**src/rtl/cdb_arbiter.sv**
```systemverilog
// rtl/cdb_arbiter.sv - result FIFO broadcasting oldest-first on the common data bus
// Optional same-cycle bypass into idle bus lanes: define CDB_BYPASS_EN.

`ifndef WAY
`define WAY 2
`endif

typedef struct packed {
  logic        valid;
  logic [4:0]  rob_index;
  logic [31:0] result;
} result_packet_t;

module cdb_arbiter #(
  parameter int IN_WIDTH  = 2*`WAY,
  parameter int CDB_WIDTH = `WAY,
  parameter int DEPTH     = 8
) (
  input  logic                              clock,
  input  logic                              reset,
  input  logic                              flush,
  input  result_packet_t [IN_WIDTH-1:0]     result_in,
  output result_packet_t [CDB_WIDTH-1:0]    cdb,
  output logic [$clog2(DEPTH+1)-1:0]        free_slots,
  output logic                              overflow
);

  localparam int PTR_W = $clog2(DEPTH);
  localparam int CNT_W = $clog2(DEPTH+1);

`ifdef CDB_BYPASS_EN
  localparam bit BYPASS = 1'b1;
`else
  localparam bit BYPASS = 1'b0;
`endif

  logic [PTR_W-1:0] head_q, head_d;
  logic [PTR_W-1:0] tail_q, tail_d;
  logic [CNT_W-1:0] count_q, count_d;
  result_packet_t   entry_q [DEPTH];
  result_packet_t   entry_d [DEPTH];

  logic [CNT_W-1:0] deq_n;
  int               enq_n;
  int               bus_slot;
  int               cap;

  assign free_slots = CNT_W'(DEPTH) - count_q;

  always_comb begin
    deq_n    = (count_q < CNT_W'(CDB_WIDTH)) ? count_q : CNT_W'(CDB_WIDTH);
    entry_d  = entry_q;
    cdb      = '0;
    overflow = 1'b0;
    enq_n    = 0;
    bus_slot = int'(deq_n);
    // Capacity uses the start-of-cycle count; slots freed by this cycle's dequeue wait a cycle.
    cap      = DEPTH - int'(count_q);

    for (int i = 0; i < CDB_WIDTH; i++) begin
      if (CNT_W'(i) < deq_n) begin
        cdb[i] = entry_q[head_q + PTR_W'(i)];
      end
    end

    for (int j = 0; j < IN_WIDTH; j++) begin
      if (result_in[j].valid) begin
        if (BYPASS && bus_slot < CDB_WIDTH) begin
          for (int i = 0; i < CDB_WIDTH; i++) begin
            if (i == bus_slot) begin
              cdb[i] = result_in[j];
            end
          end
          bus_slot = bus_slot + 1;
        end else if (enq_n < cap) begin
          entry_d[tail_q + PTR_W'(enq_n)] = result_in[j];
          enq_n = enq_n + 1;
        end else begin
          overflow = 1'b1;
        end
      end
    end

    head_d  = head_q + PTR_W'(deq_n);
    tail_d  = tail_q + PTR_W'(enq_n);
    count_d = count_q - deq_n + CNT_W'(enq_n);

    if (flush || reset) begin
      cdb      = '0;
      overflow = 1'b0;
      entry_d  = entry_q;
      head_d   = '0;
      tail_d   = '0;
      count_d  = '0;
    end
  end

  always_ff @(posedge clock) begin
    if (reset) begin
      head_q  <= '0;
      tail_q  <= '0;
      count_q <= '0;
    end else begin
      head_q  <= head_d;
      tail_q  <= tail_d;
      count_q <= count_d;
    end
    entry_q <= entry_d;
  end

endmodule
```
**config.mk**
```make
export PLATFORM = asap7
export DESIGN_NAME = cdb_arbiter
export DESIGN_NICKNAME = d
export VERILOG_FILES = /design/src/rtl/cdb_arbiter.sv
export SDC_FILE = /design/constraint.sdc
export NUM_CORES = 2
export LEC_CHECK = 0
export BUFFER_PORTS_ARGS = -buffer_cell BUFx3_ASAP7_75t_R
export CELL_PAD_IN_SITES_DETAIL_PLACEMENT = 0
export CELL_PAD_IN_SITES_GLOBAL_PLACEMENT = 2
export CORE_ASPECT_RATIO = 1.75
export CORE_MARGIN = 2.5
export CORE_UTILIZATION = 43
export CORNER = TC
export DETAILED_ROUTE_END_ITERATION = 10
export PLACE_DENSITY = 0.95
export SKIP_CTS_REPAIR_TIMING = 1
export SLEW_MARGIN = 20
export SYNTH_ARGS = -nofsm -noshare
export SYNTH_HDL_FRONTEND = slang
export SYNTH_SLANG_ARGS = --single-unit
```
**constraint.sdc**
```tcl
# times in ps, capacitances in fF
create_clock -name clock -period 830 [get_ports clock]
set_input_delay 166 -clock clock [delete_from_list [all_inputs] [get_ports clock]]
set_output_delay 166 -clock clock [all_outputs]
set_load 1 [all_outputs]
```
Word-level counts from Yosys, hierarchy flattened
Index checks and enable logic that the tools add are counted.

cells by class
  $add $sub $neg = 13
  magnitude comparators = 17
  mux-type cells = 47
  bitwise gates (word level) = 6
  reduce and logical (&&, ||, !) cells = 6

operator list
  kind                                                                          count
  304-bit two-way mux                                                           8
  304-bit bitwise mux                                                           4
  38-bit demux with 3-bit select                                                4
  38-bit two-way mux                                                            10
  38-bit binary-select mux with 3-bit select                                    2
  32-bit two-way mux                                                            4
  76-bit two-way mux                                                            1
  32-bit by 2-bit adder with 32-bit output, second input constant               2
  32-bit by 5-bit less-than comparator with 1-bit output                        2
  4-bit >= comparator, second input constant                                    6
  3-bit NOT with 4-bit output                                                   6
  4-bit by 1-bit less-than comparator with 1-bit output, second input constant  4
  3-bit adder                                                                   5
  4-bit two-way mux                                                             3
  1-bit two-way mux                                                             11
  1-bit by 4-bit less-than comparator with 1-bit output, first input constant   2
  1-bit by 5-bit less-than comparator with 1-bit output, first input constant   1
  2-bit by 5-bit less-than comparator with 1-bit output                         1
  4-bit by 4-bit subtractor with 5-bit output, first input constant             1
  4-bit by 2-bit adder with 4-bit output, second input constant                 1
  4-bit adder                                                                   1
  1-bit logical AND                                                             4
  4-bit by 2-bit less-than comparator with 1-bit output, second input constant  1
  4-bit subtractor                                                              1
  4 further kinds                                                               4

storage, ports and cells
  register bits after elaboration = 314
  input bits = 155
  output and inout bits = 81
  word-level logic and storage cells = 116

Longest topological paths before layout
  depth after elaboration = 19
  depth in mapped cells = 17
  gate-level depth less buffers = 13

Worst setup path after synthesis
Ideal clock, no wire load.

  path kind = input port to flip-flop
  start = input port result_in[37] (netlist name)
  end = register entry_q[121] (netlist name)
  library setup time = 21.1 ps
  data arrival time = 583.4 ps
  required time = 808.9 ps
  path slack = 225.5 ps
  cell stages on the path = 12
  path buffers = 3
  cells stage by stage = BUFx6f > NAND2x2 > AOI211x1 > OR3x1 > AO21x2 > FAx1 > NOR2x1 > BUFx2 > NAND2x2 > BUFx3 > AOI21x1 > AOI21x1

on the way
  longest elaborated chain between the ends = 16
  elaborated cells between the ends (all ways) = 41
  classes of those cells = add/sub (5); order compare (9); mux (21); bitwise (3); reduce/logical (3)

ends and longest elaborated chain
  item                                                                             line    RTL
  start: declaration                                                               22      input result_packet_t [IN_WIDTH-1:0] result_in,
  1-bit two-way mux                                                                67      if (result_in[j].valid) begin
  32-bit by 2-bit adder with 32-bit output (tied with other cells)                 77      enq_n = enq_n + 1;
  32-bit two-way mux or 3-bit NOT with 4-bit output (tied branches)                75, 76
  32-bit two-way mux (tied with other cells)                                       67
  32-bit by 2-bit adder with 32-bit output (tied with other cells)                 77
  32-bit two-way mux (tied with other cells)                                       75      end else if (enq_n < cap) begin
  32-bit two-way mux (tied with other cells)                                       67
  3-bit adder (tied with other cells)                                              76      entry_d[tail_q + PTR_W'(enq_n)] = result_in[j];
  3-bit NOT with 4-bit output (implied by the code) (tied with other cells)        76
  4-bit >= comparator (implied by the code) (tied with other cells)                76
  1-bit logical AND (implied by the code) or 304-bit bitwise mux (tied branches)   76
  38-bit two-way mux (implied by the code) or 304-bit two-way mux (tied branches)  76, 75
  38-bit demux with 3-bit select or 304-bit two-way mux (tied branches)            76, 67
  304-bit bitwise mux                                                              76
  304-bit two-way mux                                                              75
  304-bit two-way mux (*)                                                          67
  end signal: assignment                                                           108     entry_q <= entry_d;
  end: declaration                                                                 40      result_packet_t entry_q [DEPTH];

Mark *: on every way between the ends. The rest lies on a longest branch, timed or not.
A chain may end at the register's enable or synchronous reset.

==> flow_summary.toml <==
[critical_path]
worstReg2RegEnd = "entry_q[116]"
setup.worst_path.class = "register to primary output"
path_common_cell = "NOR2x1_ASAP7_75t_R"
worstPathCellList = "NOR2x1 -> AND2x2 -> NOR2x1 -> OR3x1 -> AND3x1 -> BUFx3"
max_stage_delay_ps = 136
regToRegSetupSlack_ps = 174
rr_worst_depth = 11
critPathArrivalTime_ps = 566
crit-reg2reg-launch = "count_q[0]"
cpMaxStageDelayCell = "DFFHQNx3_ASAP7_75t_R"
path_buf_inv = 1
startpoint_type = "register"
timing.critical_path.to_type = "primary output"
cp_top_family = "simple AND/OR/NAND/NOR gates"
critical_path_required_ps = 664
biggest_fanout_along_the_worst_timing_path = 54

[placed_design]
place_ws_ps = 115.4
gp_congestion = 0.6206
dp_hpwl_mm = 10.51
buffer_ports.inserted = 235

[timing]
hold_slack_ps = 53.46
grt_setup_unrepaired = "false"
final.setup_skew_ps = 10.08
finalSetupTns_ps = 0
report.final.hold_viol_count = 0
worst_slew_margin = 0.1065
final-setup-viol-count = 0
setup_slack_ps = 98.05
worst-slew-pin-transition_ps = 285.9
post-route-min-period_ps = 731.9
fin_crit_sh = 0.8819
timing.final.max_slew_violations = 0
max_freq_mhz = 1366

[power_and_ir_drop]
total_leakage_power_nw = 410.7
power-per-cell-area_nw_per_um2 = 6646
vdd_ir_drop_max_uv = 2553

[yosys]
yosys.area.top_type = "DFFHQNx1_ASAP7_75t_R"
synth_flop_cell = "DFFHQNx1_ASAP7_75t_R"
yosys-top-cells-area = "DFFHQNx1_ASAP7_75t_R (22%), OA21x2_ASAP7_75t_R (12%), AO221x1_ASAP7_75t_R (10%)"
synth_comb_area_leader = "compound AO/OA/AOI/OAI gates"
post-synth-top-area-fraction = 0.2155
synth_adder_area_share = 0.001921
yosysWarningCount = 1
count_of_distinct_cell_types_in_the_synthesized_netlist = 42
syn-num-nets = 3912
fraction_of_synthesis_flops_using_an_asynchronous_set_or_reset_pin = 0
register_area_share_after_synthesis = 0.2155
synth_commonest_cells = "OA21x2_ASAP7_75t_R (505), AO21x1_ASAP7_75t_R (495), BUFx2_ASAP7_75t_R (395)"
syn-cell-area_sq_um = 425.0
most_common_cell_in_the_synthesized_netlist = "OA21x2_ASAP7_75t_R"
synthesis.area_per_instance_sq_um = 0.1132
area_fraction_in_and_or_nand_and_nor_cells_after_synthesis = 0.1534
netlist_instances = 3753
share_of_the_synthesized_area_in_compound_gates_ao_oa_aoi_oai = 0.5101
postSynthRegisterBits = 314
yosys.area_share.xor_xnor = 0.005661

[die]
dieWidth_um = 28.76
floorplan.io_pins = 236
design.die.area_sq_um = 1340
placement_rows = 153
die_height_um = 46.59
core_area_sq_um = 979.3
effective_utilization_at_floorplan = 0.4340

[final_layout]
n_antenna_cell = 0
final_layout_size_suffix_gt1_frac = 0.3339
finalNetCount = 3798
fillers = 5194
layout-area-overhead-vs-synth_pct = 2.799

[detailed_routing]
dr_wl_m4_mm = 2.627
detail_route.drc_violations = 0
detail_route.first_pass.iterations = 5
route.vias.total = 40080
avgRoutedWirePerCell_um = 4.231
wl_m3_mm = 8.302
wirelength_mm = 16.74
ant_nets = 0
drt-m2-wl_mm = 4.683
detail_route.iter0.violations = 1510
viasPerCell = 10.13

[hold_path]
min_from = "entry_q[113]"
endpoint_with_the_worst_hold_slack = "entry_q[113]"
worstHoldPathCells = 1
holdCritPathClass = "register to register"

[clock_network]
cts.sink_count = 314
cts_root_buffer = "BUFx8_ASAP7_75t_R"
clkTransAtPathRegs_ps = 19
cts.htree.levels = 1
maximum_clock_path_buffer_count = 3
cts_tree = "done"
inserted_clock_buffers = 18
clk-insertion-delay-late_ps = 94

[global_route]
gr-usage-all-layers = 0.1417
global_route_wire_length_before_repair_mm = 22.75
overflow = 0
grt_pass1_vias = 33900
grt_max_degree = 159

[job]
drv_cap = 0

[outcome]
result_of_the_run = "complete, no violations"
==> layout make-up <==
| class | count | area, sq um | share of cell area |
|---|---|---|---|
| Inverter | 278 | 12.25 | 0.02803 |
| Multi-Input combinational cell | 2696 | 285.2 | 0.6529 |
| Clock inverter | 3 | 0.4957 | 0.001135 |
| Timing Repair Buffer | 331 | 31.00 | 0.07095 |
| Tap cell | 306 | 8.923 | 0.02042 |
| Sequential cell | 314 | 91.65 | 0.2098 |
| Clock buffer | 29 | 7.319 | 0.01675 |
==> sequential cells by signal (all words and copies together), names as in the netlist <==
| name | flops |
|---|---|
| head_q | 3 |
| entry_q | 304 |
| count_q | 4 |
| tail_q | 3 |
==> per-layer routing <==
layer / part of all wire / track usage / vias up
M1: - / - / 13620
M2: 0.28 / 0.2709 / 21370
M3: 0.50 / 0.3087 / 4256
M4: 0.16 / 0.05068 / 802
M5: 0.065 / 0.05335 / 18
M6: 0.00054 / 0.00009143 / 14
M7: 0.0022 / 0.002558 / -
==> power breakdown <==
group	internal (mW)	leakage [nW]	switching, mW
Clock	0.186	11.6	0.173
Combinational	0.787	327	0.734
Sequential	0.845	71.8	0.178
Total	1.82	411	1.09
==> stage by stage <==
step,utilization,total power [mW],std cells,area [sq um]
6_report,0.4461,2.903,3957,436.9
5_1_grt,0.4461,2.973,3957,436.9
4_1_cts,0.4448,2.872,3954,435.6
3_5_place_dp,0.4368,2.531,3922,427.7
3_3_place_gp,0.4368,2.519,3922,427.7
2_1_floorplan,-,2.325,3753,425.0
==> worst max-delay path by stage <==
stage                  startpoint      endpoint  slack [ps]  depth (start not counted)
floorplan           result_in[37]  entry_q[121]         226                         12
global route            head_q[1]       cdb[75]          83                          6
finish                  head_q[1]       cdb[75]          98                          6
CTS                     head_q[1]       cdb[41]          97                          6
detailed placement  result_in[37]  entry_q[124]         115                         12
global placement    result_in[37]  entry_q[122]         122                         12
==> kinds of logic (layout without fill, tap and decap cells) <==
group	after synthesis	in the layout
xor gates and xnor gates	15	15
adders and majority gates	4	4
AOI/OAI and AO/OA	1940	1940
buffers and inverters	743	641
and+or+nand+nor	737	737
DFF	314	314
==> placed cells by master (no fill, tap or decap), drive strengths merged, types with 2 or more instances in the layout <==
master	synthesis	routed
OAI22	12	12
OA21	505	505
AO22	19	19
NOR3	3	3
XNOR2	12	12
NAND2	171	171
AND4	4	4
XOR2	3	3
BUF	465	360
DFFHQN	314	314
AOI211	14	14
OR2	23	23
FA	4	4
INV	278	280
AND2	48	48
OA31	2	2
NOR2	37	37
AO221	303	303
OA211	211	211
AND3	357	357
AO211	3	3
OR3	92	92
AOI21	218	218
OA222	12	12
OA22	17	17
AO21	498	498
OAI21	121	121
(Power assumes the default switching activity.)
